The PDK used here is ASAP7 with modified .lib files: the timing, capacitance and power values were changed, while the .lef, .gds and wire RC files are unchanged. All results below are for the modified .lib, and differ from what the original PDK gives.

`src/rtl/wb_stage_if.sv`:
```
// Bundled MEM->WB inputs, pipeline control, and register-file/forwarding/instret outputs.
// The slave modport is the stage's view; the master modport is the driver's view.
interface wb_stage_if #(
  parameter int DATA_WIDTH = 32,
  parameter int CNT_WIDTH  = 64
);
  logic                  mem_valid;
  logic [DATA_WIDTH-1:0] mem_opr_res;
  logic [DATA_WIDTH-1:0] mem_lsu_rdata;
  logic [DATA_WIDTH-1:0] mem_pc_plus4;
  logic [4:0]            mem_rd;
  logic                  mem_rf_en;
  logic [1:0]            mem_wb_sel;
  logic                  stall;
  logic                  flush;
  logic                  instret_we;
  logic [CNT_WIDTH-1:0]  instret_wdata;

  logic                  rf_wen;
  logic [4:0]            rf_waddr;
  logic [DATA_WIDTH-1:0] rf_wdata;
  logic                  fwd_en;
  logic [4:0]            fwd_rd;
  logic [DATA_WIDTH-1:0] fwd_data;
  logic [CNT_WIDTH-1:0]  instret;

  modport slave (
    input  mem_valid, mem_opr_res, mem_lsu_rdata, mem_pc_plus4, mem_rd,
           mem_rf_en, mem_wb_sel, stall, flush, instret_we, instret_wdata,
    output rf_wen, rf_waddr, rf_wdata, fwd_en, fwd_rd, fwd_data, instret
  );

  modport master (
    output mem_valid, mem_opr_res, mem_lsu_rdata, mem_pc_plus4, mem_rd,
           mem_rf_en, mem_wb_sel, stall, flush, instret_we, instret_wdata,
    input  rf_wen, rf_waddr, rf_wdata, fwd_en, fwd_rd, fwd_data, instret
  );
endinterface

```
`src/rtl/wb_stage.sv`:
```
// Writeback stage: MEM/WB register, writeback data select, register-file write,
// WB->EX forwarding and the retired-instruction counter.
module wb_stage #(
  parameter int DATA_WIDTH = 32,
  parameter int CNT_WIDTH  = 64
) (
  input  logic         clk,
  input  logic         arst_n,
  wb_stage_if.slave    bus
);

  logic                  valid_q, valid_d;
  logic                  fresh_q, fresh_d;
  logic [DATA_WIDTH-1:0] opr_res_q, opr_res_d;
  logic [DATA_WIDTH-1:0] lsu_rdata_q, lsu_rdata_d;
  logic [DATA_WIDTH-1:0] pc_plus4_q, pc_plus4_d;
  logic [4:0]            rd_q, rd_d;
  logic                  rf_en_q, rf_en_d;
  logic [1:0]            wb_sel_q, wb_sel_d;
  logic [CNT_WIDTH-1:0]  instret_q, instret_d;

  logic                  retire;
  logic                  writes_rd;
  logic [DATA_WIDTH-1:0] wb_data;

  // Flush beats stall; a stall keeps the instruction but marks it already written.
  always_comb begin
    valid_d     = valid_q;
    fresh_d     = fresh_q;
    opr_res_d   = opr_res_q;
    lsu_rdata_d = lsu_rdata_q;
    pc_plus4_d  = pc_plus4_q;
    rd_d        = rd_q;
    rf_en_d     = rf_en_q;
    wb_sel_d    = wb_sel_q;
    if (bus.flush) begin
      valid_d = 1'b0;
      fresh_d = 1'b0;
    end else if (bus.stall) begin
      fresh_d = 1'b0;
    end else begin
      valid_d     = bus.mem_valid;
      fresh_d     = bus.mem_valid;
      opr_res_d   = bus.mem_opr_res;
      lsu_rdata_d = bus.mem_lsu_rdata;
      pc_plus4_d  = bus.mem_pc_plus4;
      rd_d        = bus.mem_rd;
      rf_en_d     = bus.mem_rf_en;
      wb_sel_d    = bus.mem_wb_sel;
    end
  end

  assign retire = valid_q & fresh_q;

  // A CSR write takes precedence over a same-cycle retirement.
  always_comb begin
    instret_d = instret_q;
    if (bus.instret_we) begin
      instret_d = bus.instret_wdata;
    end else if (retire) begin
      instret_d = instret_q + {{(CNT_WIDTH-1){1'b0}}, 1'b1};
    end
  end

  always_ff @(posedge clk) begin
    if (!arst_n) begin
      valid_q     <= 1'b0;
      fresh_q     <= 1'b0;
      opr_res_q   <= '0;
      lsu_rdata_q <= '0;
      pc_plus4_q  <= '0;
      rd_q        <= '0;
      rf_en_q     <= 1'b0;
      wb_sel_q    <= 2'd0;
      instret_q   <= '0;
    end else begin
      valid_q     <= valid_d;
      fresh_q     <= fresh_d;
      opr_res_q   <= opr_res_d;
      lsu_rdata_q <= lsu_rdata_d;
      pc_plus4_q  <= pc_plus4_d;
      rd_q        <= rd_d;
      rf_en_q     <= rf_en_d;
      wb_sel_q    <= wb_sel_d;
      instret_q   <= instret_d;
    end
  end

  always_comb begin
    case (wb_sel_q)
      2'd0:    wb_data = opr_res_q;
      2'd1:    wb_data = lsu_rdata_q;
      2'd2:    wb_data = pc_plus4_q;
      default: wb_data = '0;
    endcase
  end

  assign writes_rd = valid_q & rf_en_q & (rd_q != 5'd0) & (wb_sel_q != 2'd3);

  assign bus.rf_wen   = writes_rd & fresh_q;
  assign bus.rf_waddr = rd_q;
  assign bus.rf_wdata = wb_data;
  assign bus.fwd_en   = writes_rd;
  assign bus.fwd_rd   = rd_q;
  assign bus.fwd_data = wb_data;
  assign bus.instret  = instret_q;

endmodule

```
`src/flat_wrapper.sv`:
```
// flat-port wrapper written by rule: the top's interface ports become plain ports
module wb_stage_flat 
#(
  parameter int DATA_WIDTH = 32,
  parameter int CNT_WIDTH  = 64
)
  (clk, arst_n, bus_mem_valid, bus_mem_opr_res, bus_mem_lsu_rdata, bus_mem_pc_plus4, bus_mem_rd, bus_mem_rf_en, bus_mem_wb_sel, bus_stall, bus_flush, bus_instret_we, bus_instret_wdata, bus_rf_wen, bus_rf_waddr, bus_rf_wdata, bus_fwd_en, bus_fwd_rd, bus_fwd_data, bus_instret);
  wb_stage_if #(.DATA_WIDTH(DATA_WIDTH), .CNT_WIDTH(CNT_WIDTH)) bus_i ();
  input  logic clk;
  input  logic arst_n;
  input wire logic [$bits(bus_i.mem_valid)-1:0] bus_mem_valid;
  input wire logic [$bits(bus_i.mem_opr_res)-1:0] bus_mem_opr_res;
  input wire logic [$bits(bus_i.mem_lsu_rdata)-1:0] bus_mem_lsu_rdata;
  input wire logic [$bits(bus_i.mem_pc_plus4)-1:0] bus_mem_pc_plus4;
  input wire logic [$bits(bus_i.mem_rd)-1:0] bus_mem_rd;
  input wire logic [$bits(bus_i.mem_rf_en)-1:0] bus_mem_rf_en;
  input wire logic [$bits(bus_i.mem_wb_sel)-1:0] bus_mem_wb_sel;
  input wire logic [$bits(bus_i.stall)-1:0] bus_stall;
  input wire logic [$bits(bus_i.flush)-1:0] bus_flush;
  input wire logic [$bits(bus_i.instret_we)-1:0] bus_instret_we;
  input wire logic [$bits(bus_i.instret_wdata)-1:0] bus_instret_wdata;
  output wire logic [$bits(bus_i.rf_wen)-1:0] bus_rf_wen;
  output wire logic [$bits(bus_i.rf_waddr)-1:0] bus_rf_waddr;
  output wire logic [$bits(bus_i.rf_wdata)-1:0] bus_rf_wdata;
  output wire logic [$bits(bus_i.fwd_en)-1:0] bus_fwd_en;
  output wire logic [$bits(bus_i.fwd_rd)-1:0] bus_fwd_rd;
  output wire logic [$bits(bus_i.fwd_data)-1:0] bus_fwd_data;
  output wire logic [$bits(bus_i.instret)-1:0] bus_instret;
  assign bus_i.mem_valid = bus_mem_valid;
  assign bus_i.mem_opr_res = bus_mem_opr_res;
  assign bus_i.mem_lsu_rdata = bus_mem_lsu_rdata;
  assign bus_i.mem_pc_plus4 = bus_mem_pc_plus4;
  assign bus_i.mem_rd = bus_mem_rd;
  assign bus_i.mem_rf_en = bus_mem_rf_en;
  assign bus_i.mem_wb_sel = bus_mem_wb_sel;
  assign bus_i.stall = bus_stall;
  assign bus_i.flush = bus_flush;
  assign bus_i.instret_we = bus_instret_we;
  assign bus_i.instret_wdata = bus_instret_wdata;
  assign bus_rf_wen = bus_i.rf_wen;
  assign bus_rf_waddr = bus_i.rf_waddr;
  assign bus_rf_wdata = bus_i.rf_wdata;
  assign bus_fwd_en = bus_i.fwd_en;
  assign bus_fwd_rd = bus_i.fwd_rd;
  assign bus_fwd_data = bus_i.fwd_data;
  assign bus_instret = bus_i.instret;
  wb_stage #(.DATA_WIDTH(DATA_WIDTH), .CNT_WIDTH(CNT_WIDTH)) u_core (.clk(clk), .arst_n(arst_n), .bus(bus_i));
endmodule
```
`config.mk`:
```
export PLATFORM = asap7
export DESIGN_NAME = wb_stage_flat
export DESIGN_NICKNAME = d
export VERILOG_FILES = /design/src/rtl/wb_stage_if.sv /design/src/rtl/wb_stage.sv /design/src/flat_wrapper.sv
export SDC_FILE = /design/constraint.sdc
export NUM_CORES = 1
export LEC_CHECK = 0
export BUFFER_PORTS_ARGS = -buffer_cell BUFx2_ASAP7_75t_R
export CAP_MARGIN = 20
export CORE_AREA = 1.2 1.2 18.9 19.1
export CORNER = TC
export DETAILED_ROUTE_END_ITERATION = 6
export DIE_AREA = 0 0 20.1 20.3
export GPL_TIMING_DRIVEN = 1
export PLACE_DENSITY = 0.73
export SLEW_MARGIN = 0
export SYNTH_ARGS = -nofsm -noshare
export SYNTH_HDL_FRONTEND = slang
export SYNTH_SLANG_ARGS = --single-unit
export TC_NLDM_LIB_FILES = /design/modified/asap7sc7p5t_AO_RVT_TT_nldm_211120.lib /design/modified/asap7sc7p5t_INVBUF_RVT_TT_nldm_220122.lib /design/modified/asap7sc7p5t_OA_RVT_TT_nldm_211120.lib /design/modified/asap7sc7p5t_SIMPLE_RVT_TT_nldm_211120.lib /design/modified/asap7sc7p5t_SEQ_RVT_TT_nldm_220123.lib
```
`constraint.sdc`:
```
# times in ps, capacitances in fF
create_clock -name clk -period 530 [get_ports clk]
set_input_delay 0 -clock clk [delete_from_list [all_inputs] [get_ports clk]]
set_output_delay 0 -clock clk [all_outputs]
set_load 2 [all_outputs]
```
`asap7_excerpts/config.mk`:
```
# Some lines of asap7/config.mk
# The design's config.mk overrides what is set with ?=.
export DONT_USE_CELLS          = *x1p*_ASAP7* *xp*_ASAP7*
export DONT_USE_CELLS          += SDF* ICG*
export MIN_ROUTING_LAYER       ?= M2
export MIN_CLK_ROUTING_LAYER   ?= M4
export MAX_ROUTING_LAYER       ?= M7
```
`asap7_excerpts/tech.lef`:
```
# Some lines of asap7/lef/asap7_tech_1x_201209.lef
LAYER M1
  TYPE ROUTING ;
  DIRECTION VERTICAL ;
  PITCH 0.036 ;
  WIDTH 0.018 ;
END M1
LAYER M2
  TYPE ROUTING ;
  DIRECTION HORIZONTAL ;
  WIDTH 0.018 ;
  PITCH 0.045 0.036 ;
END M2
LAYER M3
  TYPE ROUTING ;
  DIRECTION VERTICAL ;
  PITCH 0.036 ;
  WIDTH 0.018 ;
END M3
LAYER M4
  TYPE ROUTING ;
  DIRECTION HORIZONTAL ;
  PITCH 0.048 ;
  WIDTH 0.024 ;
END M4
LAYER M5
  TYPE ROUTING ;
  DIRECTION VERTICAL ;
  PITCH 0.048 ;
  WIDTH 0.024 ;
END M5
LAYER M6
  TYPE ROUTING ;
  DIRECTION HORIZONTAL ;
  PITCH 0.064 ;
  WIDTH 0.032 ;
END M6
LAYER M7
  TYPE ROUTING ;
  DIRECTION VERTICAL ;
  PITCH 0.064 ;
  WIDTH 0.032 ;
  TYPE ROUTING ;
  DIRECTION VERTICAL ;
END M7
# Some lines of asap7/lef/asap7sc7p5t_28_R_1x_220121a.lef
SITE asap7sc7p5t
  CLASS CORE ;
  SIZE 0.054 BY 0.270 ;
END asap7sc7p5t
```
`asap7_excerpts/setRC.tcl`:
```
# Some lines of asap7/setRC.tcl
# kohm/um and fF/um, for estimates until the routed wires are extracted.
set_layer_rc -layer M2 -resistance 4.62311E-02 -capacitance 1.84542E-01
set_layer_rc -layer M3 -resistance 3.63251E-02 -capacitance 1.53955E-01
set_layer_rc -layer M4 -resistance 2.03083E-02 -capacitance 1.89434E-01
set_layer_rc -layer M5 -resistance 1.93005E-02 -capacitance 1.71593E-01
set_layer_rc -layer M6 -resistance 1.18619E-02 -capacitance 1.76146E-01
set_layer_rc -layer M7 -resistance 1.25311E-02 -capacitance 1.47030E-01
set_wire_rc -signal -resistance 3.23151E-02 -capacitance 1.73323E-01
set_wire_rc -clock -resistance 5.13971E-02 -capacitance 1.44549E-01
```
`asap7_excerpts/modified/cells.lib`:
```
/* modified .lib (not the original values) */
/* An excerpt, not the whole library; the values are the modified ones that the flow read. It holds,
   for a selection of cell families, the type with the most instances after synthesis of run 1. Some
   cells of the worst setup path after synthesis of run 1 are included. Delay tables are given for
   some arcs of that path, cut to the rows and columns near its slews and loads. Further tables are
   examples, with their first few index points only. Units and nominal conditions, the same in each
   file, are given once. Other cells, attributes and tables are omitted. */
/* /design/modified/asap7sc7p5t_AO_RVT_TT_nldm_211120.lib (modified) */
library (asap7sc7p5t_AO_RVT_TT_nldm_211120) {
  delay_model : table_lookup;
  capacitive_load_unit (1,ff);
  leakage_power_unit : "1pW";
  time_unit : "1ps";
  voltage_unit : "1V";
  nom_voltage : 0.7;
  lu_table_template (delay_template_7x7_x1) {
    variable_1 : input_net_transition;
    variable_2 : total_output_net_capacitance;
  }
  cell (AO21x1_ASAP7_75t_R) {
    area : 0.08748;
    leakage_power () {
      value : 163.8;
    }
    pin (Y) {
      direction : output;
      function : "(A1 * A2) + (B)";
      max_capacitance : 46.08;
      timing () {
        related_pin : "A1";
        timing_sense : positive_unate;
        timing_type : combinational;
        cell_rise (delay_template_7x7_x1) {
          index_1 ("5, 10");
          index_2 ("0.72, 1.44, 2.88");
          values ( \
            "19.6893, 23.5539, 30.5761", \
            "20.9976, 24.8603, 31.8761" \
          );
        }
      }
    }
    pin (A1) {
      direction : input;
      capacitance : 0.783995;
    }
    pin (A2) {
      direction : input;
      capacitance : 0.803728;
    }
    pin (B) {
      direction : input;
      capacitance : 0.804739;
    }
  }
}
/* /design/modified/asap7sc7p5t_INVBUF_RVT_TT_nldm_220122.lib (modified) */
library (asap7sc7p5t_INVBUF_RVT_TT_nldm_211120) {
  lu_table_template (delay_template_7x7_x1) {
    variable_1 : input_net_transition;
    variable_2 : total_output_net_capacitance;
  }
  cell (BUFx2_ASAP7_75t_R) {
    area : 0.0729;
    leakage_power () {
      value : 98.2267;
    }
    pin (Y) {
      direction : output;
      function : "A";
      max_capacitance : 92.16;
    }
    pin (A) {
      direction : input;
      capacitance : 0.550307;
    }
  }
  cell (BUFx3_ASAP7_75t_R) {
    area : 0.08748;
    pin (Y) {
      direction : output;
      function : "A";
      max_capacitance : 92.16;
      timing () {
        related_pin : "A";
        timing_sense : positive_unate;
        timing_type : combinational;
        cell_fall (delay_template_7x7_x1) {
          index_1 ("20, 40");
          index_2 ("2.88, 5.76");
          values ( \
            "32.4768, 37.4836", \
            "40.9472, 46.12" \
          );
        }
      }
    }
    pin (A) {
      direction : input;
      capacitance : 0.648478;
    }
  }
  cell (INVx1_ASAP7_75t_R) {
    area : 0.04374;
    leakage_power () {
      value : 49.1124;
    }
    pin (Y) {
      direction : output;
      function : "!A";
      max_capacitance : 46.08;
      timing () {
        related_pin : "A";
        timing_sense : negative_unate;
        timing_type : combinational;
        cell_rise (delay_template_7x7_x1) {
          index_1 ("5, 10, 20");
          index_2 ("0.72, 1.44, 2.88");
          values ( \
            "12.9164, 18.4031, 29.1262", \
            "16.2678, 21.7217, 32.3751", \
            "21.6793, 28.5523, 39.5778" \
          );
        }
      }
    }
    pin (A) {
      direction : input;
      capacitance : 0.607529;
    }
  }
}
/* /design/modified/asap7sc7p5t_OA_RVT_TT_nldm_211120.lib (modified) */
library (asap7sc7p5t_OA_RVT_TT_nldm_211120) {
  lu_table_template (delay_template_7x7_x1) {
    variable_1 : input_net_transition;
    variable_2 : total_output_net_capacitance;
  }
  power_lut_template (power_template_7x7_x1) {
    variable_1 : input_transition_time;
    variable_2 : total_output_net_capacitance;
  }
  cell (OA211x2_ASAP7_75t_R) {
    area : 0.11664;
    leakage_power () {
      value : 190.135;
    }
    pin (Y) {
      direction : output;
      function : "(A1 * B * C) + (A2 * B * C)";
      max_capacitance : 92.16;
      internal_power () {
        related_pin : "C";
        when : "(!A1 * A2 * B)";
        rise_power (power_template_7x7_x1) {
          index_1 ("5, 10, 20");
          index_2 ("1.44, 2.88");
          values ( \
            "0.175153, 0.180906", \
            "0.173318, 0.179201", \
            "0.172012, 0.177444" \
          );
        }
      }
    }
    pin (A1) {
      direction : input;
      capacitance : 0.551544;
    }
    pin (A2) {
      direction : input;
      capacitance : 0.584106;
    }
    pin (B) {
      direction : input;
      capacitance : 0.445008;
    }
    pin (C) {
      direction : input;
      capacitance : 0.457033;
    }
  }
  cell (OA21x2_ASAP7_75t_R) {
    area : 0.10206;
    pin (Y) {
      direction : output;
      function : "(A1 * B) + (A2 * B)";
      max_capacitance : 92.16;
      timing () {
        related_pin : "A1";
        timing_sense : positive_unate;
        timing_type : combinational;
        cell_rise (delay_template_7x7_x1) {
          index_1 ("10, 20, 40");
          index_2 ("1.44, 2.88");
          values ( \
            "36.5336, 42.4876", \
            "41.8815, 47.7451", \
            "50.9015, 56.892" \
          );
        }
      }
    }
    pin (A1) {
      direction : input;
      capacitance : 0.626793;
    }
    pin (A2) {
      direction : input;
      capacitance : 0.660927;
    }
    pin (B) {
      direction : input;
      capacitance : 0.647099;
    }
  }
}
/* /design/modified/asap7sc7p5t_SIMPLE_RVT_TT_nldm_211120.lib (modified) */
library (asap7sc7p5t_SIMPLE_RVT_TT_nldm_211120) {
  lu_table_template (delay_template_7x7_x1) {
    variable_1 : input_net_transition;
    variable_2 : total_output_net_capacitance;
  }
  power_lut_template (power_template_7x7_x1) {
    variable_1 : input_transition_time;
    variable_2 : total_output_net_capacitance;
  }
  cell (AND2x2_ASAP7_75t_R) {
    area : 0.08748;
    leakage_power () {
      value : 187.233;
    }
    pin (Y) {
      direction : output;
      function : "(A * B)";
      max_capacitance : 92.16;
    }
    pin (A) {
      direction : input;
      capacitance : 0.492993;
    }
    pin (B) {
      direction : input;
      capacitance : 0.536848;
    }
  }
  cell (AND3x1_ASAP7_75t_R) {
    area : 0.08748;
    pin (Y) {
      direction : output;
      function : "(A * B * C)";
      max_capacitance : 46.08;
      timing () {
        related_pin : "C";
        timing_sense : positive_unate;
        timing_type : combinational;
        cell_rise (delay_template_7x7_x1) {
          index_1 ("20, 40");
          index_2 ("0.72, 1.44");
          values ( \
            "39.3141, 44.9501", \
            "43.6959, 49.4703" \
          );
        }
      }
    }
    pin (A) {
      direction : input;
      capacitance : 0.60155;
    }
    pin (B) {
      direction : input;
      capacitance : 0.564075;
    }
    pin (C) {
      direction : input;
      capacitance : 0.563336;
    }
  }
  cell (NAND2x1_ASAP7_75t_R) {
    area : 0.08748;
    leakage_power () {
      value : 100.359;
    }
    pin (Y) {
      direction : output;
      function : "(!A) + (!B)";
      max_capacitance : 46.08;
      timing () {
        related_pin : "B";
        timing_sense : negative_unate;
        timing_type : combinational;
        cell_rise (delay_template_7x7_x1) {
          index_1 ("10, 20, 40");
          index_2 ("0.72, 1.44");
          values ( \
            "14.43, 18.6994", \
            "18.8979, 23.8275", \
            "25.2418, 31.9675" \
          );
        }
      }
      internal_power () {
        related_pin : "B";
        rise_power (power_template_7x7_x1) {
          index_1 ("5, 10, 20");
          index_2 ("0.72, 1.44, 2.88");
          values ( \
            "0.157055, 0.163302, 0.168363", \
            "0.150876, 0.155771, 0.161433", \
            "0.144764, 0.148488, 0.15413" \
          );
        }
      }
    }
    pin (A) {
      direction : input;
      capacitance : 1.22783;
    }
    pin (B) {
      direction : input;
      capacitance : 1.22801;
    }
  }
  cell (NOR2x1_ASAP7_75t_R) {
    area : 0.08748;
    leakage_power () {
      value : 91.0897;
    }
    pin (Y) {
      direction : output;
      function : "(!A * !B)";
      max_capacitance : 46.08;
      timing () {
        related_pin : "A";
        timing_sense : negative_unate;
        timing_type : combinational;
        cell_rise (delay_template_7x7_x1) {
          index_1 ("5, 10");
          index_2 ("0.72, 1.44");
          values ( \
            "15.4786, 20.1577", \
            "17.9862, 22.7023" \
          );
        }
      }
    }
    pin (A) {
      direction : input;
      capacitance : 1.2517;
    }
    pin (B) {
      direction : input;
      capacitance : 1.27147;
    }
  }
  cell (OR3x1_ASAP7_75t_R) {
    area : 0.08748;
    leakage_power () {
      value : 104.714;
    }
    pin (Y) {
      direction : output;
      function : "(A) + (B) + (C)";
      max_capacitance : 46.08;
    }
    pin (A) {
      direction : input;
      capacitance : 0.603339;
    }
    pin (B) {
      direction : input;
      capacitance : 0.564123;
    }
    pin (C) {
      direction : input;
      capacitance : 0.564415;
    }
  }
  cell (OR4x1_ASAP7_75t_R) {
    area : 0.10206;
    pin (Y) {
      direction : output;
      function : "(A) + (B) + (C) + (D)";
      max_capacitance : 46.08;
      timing () {
        related_pin : "A";
        timing_sense : positive_unate;
        timing_type : combinational;
        cell_fall (delay_template_7x7_x1) {
          index_1 ("40, 80");
          index_2 ("1.44, 2.88, 5.76");
          values ( \
            "53.5884, 61.4279, 74.6935", \
            "64.2054, 72.572, 86.2322" \
          );
        }
      }
      timing () {
        related_pin : "D";
        timing_sense : positive_unate;
        timing_type : combinational;
        cell_fall (delay_template_7x7_x1) {
          index_1 ("40, 80, 160");
          index_2 ("0.72, 1.44, 2.88");
          values ( \
            "51.5534, 56.4341, 64.3106", \
            "57.4298, 62.463, 70.6519", \
            "65.753, 71.0832, 79.5821" \
          );
        }
      }
    }
    pin (A) {
      direction : input;
      capacitance : 0.608098;
    }
    pin (B) {
      direction : input;
      capacitance : 0.562892;
    }
    pin (C) {
      direction : input;
      capacitance : 0.558733;
    }
    pin (D) {
      direction : input;
      capacitance : 0.578577;
    }
  }
  cell (XNOR2x2_ASAP7_75t_R) {
    area : 0.16038;
    leakage_power () {
      value : 212.883;
    }
    pin (Y) {
      direction : output;
      function : "(A * B) + (!A * !B)";
      max_capacitance : 92.16;
      timing () {
        related_pin : "A";
        timing_sense : positive_unate;
        timing_type : combinational;
        when : "B";
        cell_rise (delay_template_7x7_x1) {
          index_1 ("5, 10");
          index_2 ("1.44, 2.88");
          values ( \
            "34.4099, 40.2171", \
            "36.2242, 42.0306" \
          );
        }
      }
    }
    pin (A) {
      direction : input;
      capacitance : 1.35199;
    }
    pin (B) {
      direction : input;
      capacitance : 1.30708;
    }
  }
}
/* /design/modified/asap7sc7p5t_SEQ_RVT_TT_nldm_220123.lib (modified) */
library (asap7sc7p5t_SEQ_RVT_TT_nldm_220123) {
  lu_table_template (delay_template_7x7) {
    variable_1 : input_net_transition;
    variable_2 : total_output_net_capacitance;
  }
  power_lut_template (passive_power_template_7x1) {
    variable_1 : input_transition_time;
  }
  cell (DFFHQNx1_ASAP7_75t_R) {
    area : 0.2916;
    leakage_power () {
      value : 280.279;
    }
    pin (QN) {
      direction : output;
      function : "IQN";
      max_capacitance : 46.08;
      timing () {
        related_pin : "CLK";
        timing_sense : non_unate;
        timing_type : rising_edge;
        cell_fall (delay_template_7x7) {
          index_1 ("5, 10");
          index_2 ("2.88, 5.76, 11.52");
          values ( \
            "90.7751, 109.912, 141.684", \
            "93.452, 112.589, 144.354" \
          );
        }
      }
    }
    pin (CLK) {
      direction : input;
      capacitance : 0.465241;
      internal_power () {
        when : "(!D * !QN)";
        fall_power (passive_power_template_7x1) {
          index_1 ("5, 10");
          values ( \
            "0.728773, 0.724414" \
          );
        }
      }
    }
    pin (D) {
      direction : input;
      capacitance : 0.547646;
    }
    ff (IQN,IQNN) {
      clocked_on : "CLK";
      next_state : "!D";
    }
  }
}
```
Results with the modified .lib:
# == Use of the excerpt's cells after synthesis of run 1 ==
# synth_cells_by_type
lib_cell,count,total_area_um2
DFFHQNx1,170,49.572
OA211x2,142,16.563
BUFx2,132,9.623
NAND2x1,125,10.935
INVx1,108,4.724
OR3x1,77,6.736
NOR2x1,65,5.686
OR4x1,63,6.430
AO21x1,57,4.986
AND2x2,31,2.712
OA21x2,27,2.756
AND3x1,25,2.187
XNOR2x2,14,2.245
BUFx3,3,0.262
types not in the excerpt (11),117,13.195
all cells,1156,138.612

# == Cell delays on the worst setup path before layout of run 1 ==
# No wires, ideal clock.
# synth_launch
path_type,reg2reg
launch_clk_at_ps,0.0
# synth_path_arcs
lib_cell,pins,edge_in_out,in_slew_ps,fanout,load_fF,arc_delay_ps
DFFHQNx1,CLK to QN,rise to fall,0.0,7,4.60,99.5
OR4x1,A to Y,fall to fall,70.6,5,3.56,73.1
OR4x1,D to Y,fall to fall,41.0,2,1.21,55.0
BUFx3,A to Y,fall to fall,22.4,10,5.53,38.1
OR5x1,D to Y,fall to fall,23.0,3,2.34,69.0
NAND2x1,B to Y,fall to rise,34.5,1,0.56,22.2
AND3x1,C to Y,rise to rise,33.7,1,0.62,41.5
OA21x2,A1 to Y,rise to rise,19.4,1,0.55,37.9
# synth_capture
arrival_ps,436.4
required_ps,498.0
path_slack_ps,61.6

Results with the modified .lib:
==> results of run 1 <==
[timing repair]
item	in CTS	in global routing
endpoints found under the setup margin	8	0
setup buffers	1	0
endpoints found under the hold margin	170	143
hold buffers	310	321
[report_power, final]
group          leakage, nW  switching [mW]  internal [mW]  total (mW)
Sequential            47.0          0.0244          0.514       0.538
Clock                 5.74           0.156          0.160       0.315
Combinational          136           0.134          0.156       0.290
[path summary, 6_finish.rpt]
kind | slack [ps] | from | cells after the start | end
max reg2reg | 24 | u_core.bus.instret[1] | 7 | u_core.bus.instret[39]
min reg2reg | 133 | u_core.lsu_rdata_q[1] | 2 | u_core.lsu_rdata_q[1]
max | 23 | u_core.wb_sel_q[0] | 5 | bus_fwd_data[21]
min | 3 | bus_flush | 4 | u_core.bus.fwd_rd[3]
[state kept, by name, indices dropped and copies added (netlist names)]
name	flops
u_core.opr_res_q	32
u_core.wb_sel_q	2
u_core.pc_plus4_q	32
u_core.lsu_rdata_q	32
u_core.valid_q	1
u_core.rf_en_q	1
u_core.bus.fwd_rd	5
u_core.fresh_q	1
u_core.bus.instret	64
[cell usage after synthesis]
cell	number	area share
OR5x1	6	0.0050
OA21x2	27	0.020
OR3x1	77	0.049
AND3x1	25	0.016
OA211x2	142	0.12
XNOR2x1	1	0.0013
NAND2x1	125	0.079
XNOR2x2	14	0.016
AO22x1	23	0.022
OR2x2	31	0.020
OR4x1	63	0.046
BUFx2	132	0.069
OAI21x1	19	0.016
NOR2x1	65	0.041
AO32x1	26	0.022
OR3x2	2	0.0015
AND5x1	1	0.00084
AO221x1	4	0.0042
DFFHQNx1	170	0.36
INVx1	108	0.034
AOI21x1	2	0.0017
AO21x1	57	0.036
BUFx3	3	0.0019
AND4x1	2	0.0015
AND2x2	31	0.020
[cell families (layout without fill, tap and decap cells)]
| family | Yosys count | in the layout |
|---|---|---|
| and+or+nand+nor | 428 | 428 |
| AOI/OAI and AO/OA | 300 | 300 |
| buffers and inverters | 243 | 1130 |
| DFF | 170 | 170 |
| xor gates and xnor gates | 15 | 15 |
[critical path: stages (launching register included)]
cell	delay, ps
DFFHQNx3	144
BUFx6f	69
NAND2x1	25
OA211x2	70
AO21x1	34
BUFx2	34
[stage by stage]
stage	worst slack, ps	area, sq um	hold slack (ps)
3_5_place_dp	52.9	160	31.4
2_1_floorplan	61.6	139	3.48
5_1_grt	6.49	212	0.257
4_1_cts	27.1	189	-73.8
3_3_place_gp	59.3	160	30.8
6_report	23.3	212	3.40
[layer usage]
layer	track usage	up-vias
M7	0	-
M6	0	0
M5	0.0313	0
M4	0.0406	186
M3	0.231	1294
M2	0.252	7905
M1	-	5763
[area by class of cell]
cell class                      instances  share of cell area
Clock buffer                           23              0.0206
Clock inverter                          9             0.00633
Inverter                              108              0.0224
Multi-Input combinational cell        743               0.351
Sequential cell                       170               0.234
Tap cell                              130              0.0179
Timing Repair Buffer                  990               0.348
==> results, run 1 <==
- The number of remaining DRC errors is 0.
- The post-synthesis compound-gate area fraction came to 0.241.
- The number of DRC markers after the initial detailed-route iteration is 411.
- The distinct cell type count of the synthesized netlist is 25.
- For this run the aggregate overflow at the end of global routing stands at 0.
- For this run, the total global-route usage over all layers was measured as 0.114.
- The area taken by multi-input logic gates is approximately 74 sq um.
- For the worst setup path, the data required time is ~530 ps.
- In this run the top signal layer used is M5.
- In the final layout, the share of cells above drive strength 1 is 0.623.
- The worst clock skew is between 9 and 10 ps.
- The total M3 wirelength after detailed routing is around 2.4 mm.
- The row count is 65.
- The number of cells upsized or downsized after cts is 0.
- The tree built by TritonCTS fans out to 170 sinks.
- In this run the deepest clock path goes through 2 buffers.
- Counting the buffers created by CTS gives 17.
- The relative max-transition margin is 0.216.
- Adding up every negative setup slack in the final design gives 0 ps.
- The routed layout has approximately 15000 vias.
- At the pin with the least slew margin, the transition time is approximately 250 ps.
- Entering global routing, the biggest net connects roughly 140 pins.
- In the final design database the tool counted between 2000 and 2500 nets.
- The detailed-route wire length is around 4.7 mm.
- The final setup violation count is 0.
- Measured on the finished design, the core utilization comes to 0.684.
- In this run the vertical extent of the chip is 20.3 um.
- The residual antenna-violating net count after detailed routing is 0.
- In the finished design, the share of the clock period the worst path needs comes to 0.956.
- The number of iterations in the first detailed-routing pass is 4.
- The final instance count without filler cells is ~2200.
- The M4 wire length is slightly above 600 um.
- The number of fill cells in the layout is ~1300.
- The maximum vdd ir drop is roughly 2.2 mV.
- The total count of hold-check failures in the final report came to 0.
- At the worst endpoint, the arrival time is between 500 and 600 ps.
- The die covers 408 sq um.
- The kind of path behind the tightest hold check is in -> reg.
- The number of max-slew violations in the final report is 0.
- The wire length on M2 is roughly 1.5 mm.
- The analysis attributes to cell leakage a power of about 190 nW.
- The xor-xnor portion of the synthesized cell area is 0.0175.
- The initial cell density of the core is 0.447.
- The completed layout was analyzed and its total power is 1.14 mW.
- The flow ran to the end, and the final reports show no timing, DRC or antenna violations.
- A synthesized cell averages 0.120 sq um.
- The root cell of the clock tree is BUFx4.
- STA classifies the critical path startpoint as a flop.
- The area growth from synthesis to layout is 53.0%.
- The number of placed instances, taps included, is 1509.
- The yosys synthesis warning count is 1.
- The basic-gate share of the synthesized area counting and, or, nand and nor cells is 0.279.
- The number of nets in the synthesized netlist is about 1300.
- The via count of the first global-routing pass is about 12000.
- 314 I/O pins were placed.
- The number of H-tree levels is 4.
- Detailed placement ended at an HPWL of approximately 2.7 mm.
- The critical setup path kind is reg -> out.
- Routability-driven placement finished with a final weighted congestion of 0.566.
- The post-synthesis sequential element count is 170.
- The main combinational cell family by area after synthesis is simple AND/OR/NAND/NOR gates.
- The worst path in the final design needs a cycle of between 500 and 600 ps, including I/O delays and setup.
- The number of diodes is 0.
- Clock-pin slew was measured on the worst setup and hold paths at 23 ps.
- The wire length of the first global-routing pass is 6.09 mm.
- Using the TritonRoute via totals, the vias-per-cell ratio works out to approximately 7.0.
- The max-capacitance violation count is 0.
- Setup repair after global routing left no endpoint under its margin.
- The sequential cell area in the final layout is roughly 50 sq um.
- The clock insertion delay at the later pin of the skew report is between 100 and 150 ps.
- Synthesis produced a netlist whose cell count is approximately 1200.
- Dividing the detail-routed wire length by the instance count gives 2.15 um.
- The fraction of the mapped netlist area in adder cells is 0.
- Leaving out fill and tap cells, the most frequent cells in the layout are BUFx2, DFFHQNx1, OA211x2, NAND2x1, INVx1.
- The kind of end point of the critical path is an output port.
- TritonCTS built the clock tree.
- The share of the Yosys chip area taken by registers is 0.358.
- After synthesis the cells add up to between 100 and 150 sq um.
- Of all nets on the critical path, the largest fanout is 32.
- The count of buffers inserted at the top-level ports is ~310.
- The library cell used most frequently in the layout, excluding fill and tap cells, is BUFx2.
- The power per cell area is roughly 5400 nW/um^2.
- For this run, the top clock speed supported by timing is between 1500 and 2000 MHz.
- After floorplanning, the core was sized to cover about 310 sq um.
- The die is a little over 20 um wide.
Note: power is estimated with default switching activity, not from simulation.
==> run 2: changes to the inputs <==
Settings changed: ABC_AREA from default to 1, CORE_AREA 1.2 1.2 18.9 19.1 to 1.2 1.2 19.7 19.9, DIE_AREA 0 0 20.1 20.3 to 0 0 20.9 21.1, PLACE_DENSITY 0.73 to 0.72.
Results with the modified .lib:
==> run 2 against run 1 <==
  * The flow now finishes with violations (setup timing)
  * Sequential share of layout area is 1.2 points lower
  * Critical path depth is 4 higher
  * Core utilization is 2.1 points lower
  * Non-clock buffer count is 23 lower
  * Synthesized cell count is 11% higher
  * Total power is 2.9% lower
  * Count of clock-buffer cells in the layout is 5 lower
  * Area after synthesis is 9.9% higher
  * Maximum frequency is 4.7% lower
  * Cell area is 5.7% higher
  * Clock power is 2% lower
  * Global-route usage is 1.1 points higher
  * Largest cell class unchanged
==> results, run 2 <==
- The number of diodes came to 0 (unchanged).
- The kind of end point of the critical path is a flop.
- The total CTS buffers was 17 (unchanged).
- The internal power came to 781 uW (-5.8%).
- Leaving out fill and tap cells, the most frequent cells in the layout are BUFx2, INVx1, DFFHQNx1, OR3x1, OA211x2.
- The number of remaining DRC errors is 0 (unchanged).
- The relative max-transition margin came to 0.193 (-0.0232).
- The number of max-slew violations in the final report came to 0 (unchanged).
- The detailed-route wire length is 5.22 mm (+12%).
- By instance count, the leading cell after synthesis is INVx1.
- The cell taking the most area after synthesis is DFFHQNx1.
- The distinct cell type count of the synthesized netlist is 35 (+40%).
- The achievable frequency was 1880 MHz (-4.7%).
- The delay of the slowest cell on the worst path came to 111 ps (-33 ps).
- The register area share after synthesis is 0.325 (-0.0322).
- Setup repair after global routing could not meet its margin everywhere.
- The final instance count without filler cells is 2286 (+5.2%).
- The number of buffers and inverters on the critical path was 1 (-1).
- The fraction of layout instances using a drive strength above 1 is 0.575 (-0.0477).
- The sum of overflow across all layers after global routing is 0 (unchanged).
- The final setup violation count is 1 (+1).
- The clock tree from TritonCTS is done.
- The initial cell density of the core is 0.451 (+0.00330).
- The mean number of vias per cell came to 7.13 (+2.2%).
- The arrival time at the worst endpoint came to 636 ps (+130 ps).
- The data required time of the critical path is 634 ps (+104 ps).
- The sequential share of power is 0.477 (+0.006).
- Clock tree synthesis selected as its root buffer the cell BUFx4.
- The reported leakage power came to 200 nW (+6.3%).
- The combinational share of power is 0.244 (-0.010).
- The number of nets in the synthesized netlist is 1458 (+9.6%).
- The maximum vdd ir drop came to 2.17 mV (-0.11%).
- The number of H-tree levels is 4 (unchanged).
- The path class of the tightest hold or removal check is in -> reg.
- The highest fanout seen on the critical path was 4 (-88%).
- The HPWL after detailed placement is 3.26 mm (+19%).
- The number of sinks handled by clock tree synthesis is 170 (unchanged).
- Leaving out fill and tap cells, the most frequent cell in the layout is BUFx2.
- The total count of hold-check failures in the final report is 0 (unchanged).
- The post-synthesis sequential element count is 170 (unchanged).
- The count of buffers inserted at the top-level ports is 313 (unchanged).
- By count the netlist is led by INVx1, DFFHQNx1, OR3x1.
- The cell total after placement is 1641 (+8.7%).
- The slew at the pin closest to its max-slew limit was 258 ps (+7.41 ps).
- The number of nets in the layout came to 2311 (+4.9%).
- The clock input transition at the sequential cells of the worst setup and hold paths came to 28 ps (+5 ps).
- The max-capacitance violation count was 0 (unchanged).
- The wire length per cell after detailed routing is 2.28 um (+6.2%).
- The most used flip-flop cell after synthesis is DFFHQNx1.
- The cell family with the largest share of critical-path delay is simple AND/OR/NAND/NOR gates.
- The checks that failed: setup timing.
- The power per cell area is 4950 nW/um^2 (-8.2%).
- The average size of a mapped cell is 0.119 sq um (-1.1%).
- The worst clock skew was 10.7 ps (+0.853 ps).
- The die span in x is 20.9 um (+4.0%).
- The mapped cell area came to 152 sq um (+9.9%).
- Sorting the synthesized cells by area gives the leading types as DFFHQNx1, OA211x2, OR3x1, BUFx2, INVx1.
- The switching power as a share of total power is 0.296 (+0.0216).
- The clock period minus final worst setup slack is 532 ps (+25.3 ps).
- The maximum number of pins on one net before global-route repair is 106 (-21%).
- The flow ran to the end, but the final reports show violations.
- The area growth from synthesis to layout is 47.2%.
- The power spent charging and discharging nets is 329 uW (+4.7%).
- The top-area cell type share of the netlist area came to 0.325 (-0.0322).
- The number of iterations in the first detailed-routing pass came to 4 (unchanged).
- The clock insertion delay at the later pin of the skew report is 127 ps (+5 ps).
- The die span in y was 21.1 um (+3.9%).
- The sum of internal, switching and leakage power is 1.11 mW (-2.9%).
- The post-synthesis instance total came to 1284 (+11%).
- The worst setup path is launched from a flop.
- The wire length of the first global-routing pass is 7.12 mm (+17%).
- Walking the worst path, the cells encountered are NOR2x1, NAND2x1, NOR2x1, AND2x2, AND2x2, AND2x2, OR3x1, AOI21x1, BUFx2.
- The cell with the most instances on the worst path is AND2x2.
- The area of the core region was 338 sq um (+9.1%).
- The number of DRC markers after the initial detailed-route iteration is 465 (+13%).
- The number of buffers on the longest clock path came to 2 (unchanged).
- The share of flip-flops with an asynchronous set or reset after synthesis is 0 (unchanged).
- The post-route clock period utilization came to 1.00 (+0.0477).
- The routability congestion estimate from global placement came to 0.582 (+3.0%).
- The flip-flop count of the largest register, all copies and words added was 64 (unchanged).
- The residual antenna-violating net count after detailed routing is 0 (unchanged).
- The number of placed I/O pins was 314 (unchanged).
- The row count came to 68 (+4.6%).
- The total number of vias was 16292 (+7.6%).
- The floorplan die area is 441 sq um (+8.1%).
- The via count of the first global-routing pass is 13702 (+13%).
- The critical-path cell with the highest stage delay is DFFHQNx1.
- The setup slack of the critical path after layout is -1.93 ps (-25.3 ps).
- The critical setup path kind is reg -> reg.
- The yosys synthesis warning count was 1 (unchanged).
- The total track usage was 0.125 (+0.0112).
- The clock network fraction of total power is 0.279 (+0.003).
==> run 2: cell types whose count changed after synthesis, moves of 29 or more <==
cell / change
OR3x1: +63
NAND2x1: -69
OR4x1: -30
AOI22x1: +44
INVx1: +73
OA211x2: -33
AND3x1: +29
NOR2x2: +31
AOI21x1: +65
==> run 2: metrics by stage <==
| stage | hold WS [ps] | instance area (sq um) | utilization | worst slack (ps) | TNS [ps] |
|---|---|---|---|---|---|
| after detailed placement | 35.0 | 173 | 0.512 | 33.3 | 0 |
| after global placement | 33.9 | 173 | 0.512 | 34.9 | 0 |
| after floorplan | 7.05 | 152 | - | 54.6 | 0 |
| after global routing | 0.466 | 224 | 0.663 | -11.1 | -11.1 |
| after CTS | -56.3 | 204 | 0.602 | 4.51 | 0 |
| final | 2.00 | 224 | 0.663 | -1.93 | -1.93 |
==> run 2: final timing paths <==
check | start | endpoint | depth (start not counted) | slack (ps)
max | u_core.bus.instret[26] | u_core.bus.instret[60] | 9 | -2
min | bus_instret_wdata[34] | u_core.bus.instret[34] | 6 | 2
max reg2reg | u_core.bus.instret[26] | u_core.bus.instret[60] | 9 | -2
min reg2reg | u_core.bus.instret[63] | u_core.bus.instret[63] | 2 | 130
==> run 2: logic make-up after synthesis <==
group	Yosys count	share of synthesized area
and+or+nand+nor	459	0.287
AOI/OAI and AO/OA	335	0.266
DFF	170	0.325
buffers and inverters	320	0.121
==> run 2: final cells by class <==
cell class / instances / area [sq um]
clock inverter: 14 / 2.41
timing repair buffer: 967 / 71.9
multi-input combinational: 794 / 84.5
fill: 1490 / 114
inverter: 187 / 8.37
tap: 136 / 3.97
sequential: 170 / 49.7
clock buffer: 18 / 3.44
==> run 2: tightest hold or removal path, stage by stage <==
cell,delay (ps)
BUFx2,20
BUFx2,23
BUFx2,24
AO22x1,23
BUFx2,24
OA21x2,38
==> run 2: power by group through the flow <==
stage / combinational (mW) / sequential (mW) / clock, mW
2_1_floorplan: 0.141 / 0.547 / 0
3_3_place_gp: 0.195 / 0.549 / 0
3_5_place_dp: 0.195 / 0.549 / 0
4_1_cts: 0.235 / 0.530 / 0.307
5_1_grt: 0.280 / 0.531 / 0.319
6_report: 0.271 / 0.530 / 0.310
==> run 2: per-layer routing <==
| metal | global-route usage | routed length (um) | up-vias |
|---|---|---|---|
| M4 | 0.0457 | 754 | 265 |
| M2 | 0.265 | 1570 | 8342 |
| M6 | 0 | 0 | 4 |
| M7 | 0 | 0 | - |
| M1 | - | - | 6096 |
| M5 | 0.0422 | 238 | 4 |
| M3 | 0.257 | 2660 | 1581 |
==> run 2: what timing repair did <==
action,4_1_cts,5_1_grt
setup buffers,0,12
hold endpoints to repair,170,118
setup endpoints to repair,0,72
hold buffers,337,264
resized for setup,0,13
==> run 3: changes to the inputs <==
Settings changed: BUFFER_PORTS_ARGS -buffer_cell BUFx2_ASAP7_75t_R to default, CORE_AREA 1.2 1.2 19.7 19.9 to 1.2 1.2 17.3 17.5, DIE_AREA 0 0 20.9 21.1 to 0 0 18.5 18.7, DONT_BUFFER_PORTS from default to 1, PLACE_DENSITY 0.72 to 0.79.
Clock period 530 ps to 634 ps, I/O delays scaled along.
Results with the modified .lib:
==> run 3 against run 2 <==
  * Clock skew is 0.055 ps higher
  * Critical path type unchanged
  * Largest cell class unchanged
  * Sequential power shrank 16%
  * Critical endpoint is now u_core.bus.instret[36]
  * Largest power group unchanged
  * Cell area decreased by 12%
  * Clock power is 10% lower
  * The run ends with hold timing unresolved
==> results, run 3 (synthesis gave the netlist of run 2 again) <==
- The power per cell area is 4610 nW/um^2 (-7.0%).
- The floorplan die area came to 346 sq um (-22%).
- The number of nets in the layout is 1942 (-16%).
- The clock input transition at the sequential cells of the worst setup and hold paths was 28 ps (about the same).
- The detailed-route wire length is 4.75 mm (-9.0%).
- The cell with the most instances on the worst path is BUFx2.
- STA classifies the critical path startpoint as a flop.
- The achievable frequency is 1630 MHz (-13%).
- The HPWL after detailed placement came to 2.76 mm (-15%).
- The fraction of layout instances using a drive strength above 1 is 0.483 (-0.0920).
- The reported leakage power is 179 nW (-11%).
- The total M3 wirelength after detailed routing is 2.47 mm (-7.2%).
- The residual antenna-violating net count after detailed routing is 0 (unchanged).
- TritonCTS built the clock tree.
- The wire length of the first global-routing pass is 6.16 mm (-13%).
- The data required time of the critical path is 735 ps (+100 ps).
- The final reports fail on hold timing.
- The total CTS buffers came to 17 (unchanged).
- The worst clock skew is 10.7 ps (+0.0555 ps).
- The flow ran to the end, but the final reports show violations.
- The clock period minus final worst setup slack is 614 ps (+82.5 ps).
- The initial cell density of the core is 0.596 (+0.146).
- The slew at the pin closest to its max-slew limit was 279 ps (+21.0 ps).
- Traced cell by cell, the critical path runs through NOR2x1, NAND2x1, NOR2x2, AND3x1, AND3x1, AOI22x1, BUFx2, BUFx2, AOI21x1, BUFx2.
- The wire length per cell after detailed routing is 2.50 um (+9.6%).
- The sum of internal, switching and leakage power is 906 uW (-18%).
- The die span in y came to 18.7 um (-11%).
- The wire length on M2 came to 1.33 mm (-15%).
- The number of fill cells in the layout is 1024 (-31%).
- The delay of the slowest cell on the worst path is 114 ps (+3 ps).
- The number of DRC markers after the initial detailed-route iteration was 515 (+11%).
- The routability congestion estimate from global placement came to 0.628 (+7.9%).
- The cell sitting at the root of the clock tree is a BUFx4.
- The number of sinks handled by clock tree synthesis is 170 (unchanged).
- The sum of overflow across all layers after global routing came to 0 (unchanged).
- The accumulated negative setup slack is 0 ps (+1.93 ps).
- The number of buffers on the longest clock path is 2 (unchanged).
- For this design, the slowest cell found on the critical path is DFFHQNx1.
- The total count of hold-check failures in the final report is 99 (+99).
- The M4 wire length is 688 um (-8.8%).
- The die span in x is 18.5 um (-11%).
- The number of H-tree levels came to 4 (unchanged).
- The kind of end point of the critical path is a flop.
- The relative max-transition margin is 0.127 (-0.0655).
- The row count is 59 (-13%).
- The flip-flop count of the largest register, all copies and words added is 64 (unchanged).
- The number of placed I/O pins came to 314 (unchanged).
- The number of buffers inserted by post-CTS setup repair is 0 (unchanged).
- The post-route clock period utilization came to 0.969 (-0.0346).
- The mean number of vias per cell is 7.82 (+9.7%).
- The smallest hold slack is -49.6 ps (-51.6 ps).
- The final setup violation count is 0 (-1).
- The maximum number of pins on one net before global-route repair is 124 (+17%).
- The maximum vdd ir drop came to 2.50 mV (+15%).
- The number of diodes came to 0 (unchanged).
- The kind of path behind the tightest hold check is in -> reg.
- The max-capacitance violation count was 0 (unchanged).
- The final design utilization was 0.770 (+0.106).
- The area of the core region was 255 sq um (-24%).
- The total number of vias is 14842 (-8.9%).
- The total track usage is 0.138 (+0.0127).
- The number of iterations in the first detailed-routing pass is 6 (+2).
- The highest fanout seen on the critical path is 7 (+3).
- The library cell used most frequently in the layout, excluding fill and tap cells, is BUFx2.
- The clock insertion delay at the later pin of the skew report is 123 ps (-4 ps).
- The number of remaining DRC errors is 0 (unchanged).
- The number of max-slew violations in the final report is 0 (unchanged).
- The worst setup path is of the reg -> reg kind.
- Setup repair after global routing left no endpoint under its margin.
- The arrival time at the worst endpoint is 715 ps (+79 ps).
- The count of buffers inserted at the top-level ports is 0 (-100%).
- The via count of the first global-routing pass is 11833 (-14%).
- In the layout the commonest cells are BUFx2, INVx1, DFFHQNx1, OR3x1, OA211x2.
- Relative to the synthesized area, the layout overhead comes to 29.1%.
## run 3: cell types whose count changed in the layout (fill, tap and decap cells not counted), sizes merged
| cell | before | now |
|---|---|---|
| BUF | 985 | 616 |
| CKINVDC | 4 | 6 |
| INV | 197 | 195 |
## run 3: stage by stage
| step | hold slack, ps | instance area, sq um | setup slack (ps) | std cells |
|---|---|---|---|---|
| finish | -49.6 | 197 | 19.6 | 1899 |
| floorplan | 7.05 | 152 | 159 | 1284 |
| CTS | -77.9 | 173 | 65.8 | 1580 |
| global placement | 7.41 | 147 | 127 | 1282 |
| detailed placement | 7.98 | 147 | 123 | 1282 |
| global route | -60.5 | 197 | 10.9 | 1899 |
## run 3: final timing paths
check	cells after the start	slack [ps]	from	end
setup reg to reg	10	20	u_core.bus.instret[10]	u_core.bus.instret[36]
hold reg to reg	3	151	u_core.bus.instret[63]	u_core.bus.instret[63]
hold / removal	5	-50	bus_instret_wdata[23]	u_core.bus.instret[23]
setup / recovery	10	20	u_core.bus.instret[10]	u_core.bus.instret[36]
## run 3: timing repair
item | in CTS | in global routing
hold endpoints to repair | 170 | 168
endpoints found under the setup margin | 0 | 0
hold buffers | 266 | 319
## run 3: layer usage
layer / track usage / vias up / part of all wire
M1: - / 5358 / -
M2: 0.280 / 7636 / 0.28
M3: 0.288 / 1549 / 0.52
M4: 0.0589 / 299 / 0.14
M5: 0.0452 / 0 / 0.056
M6: 0 / 0 / 0
M7: 0 / - / 0
## run 3: where the power goes
group / total, mW / leakage (nW) / internal [mW] / switching [mW]
clock network: 0.279 / 6.36 / 0.120 / 0.159
logic: 0.182 / 126 / 0.0848 / 0.0969
registers: 0.446 / 46.8 / 0.428 / 0.0173
total: 0.906 / 179 / 0.633 / 0.274
## run 3: final cells by class
cell class / count / area [sq um] / share of cell area
tap: 118 / 3.44 / 0.0175
timing repair buffer: 598 / 44.2 / 0.225
clock inverter: 14 / 3.19 / 0.0162
inverter: 187 / 8.35 / 0.0425
clock buffer: 18 / 3.54 / 0.0180
sequential: 170 / 49.6 / 0.252
multi-input combinational: 794 / 84.3 / 0.429
## run 3: critical path, delay by kind of cell (launching register included)
family          cells  cell delay, ps
compound gates      2              36
buf+inv             3             104
flops               1             114
simple gates        5             334
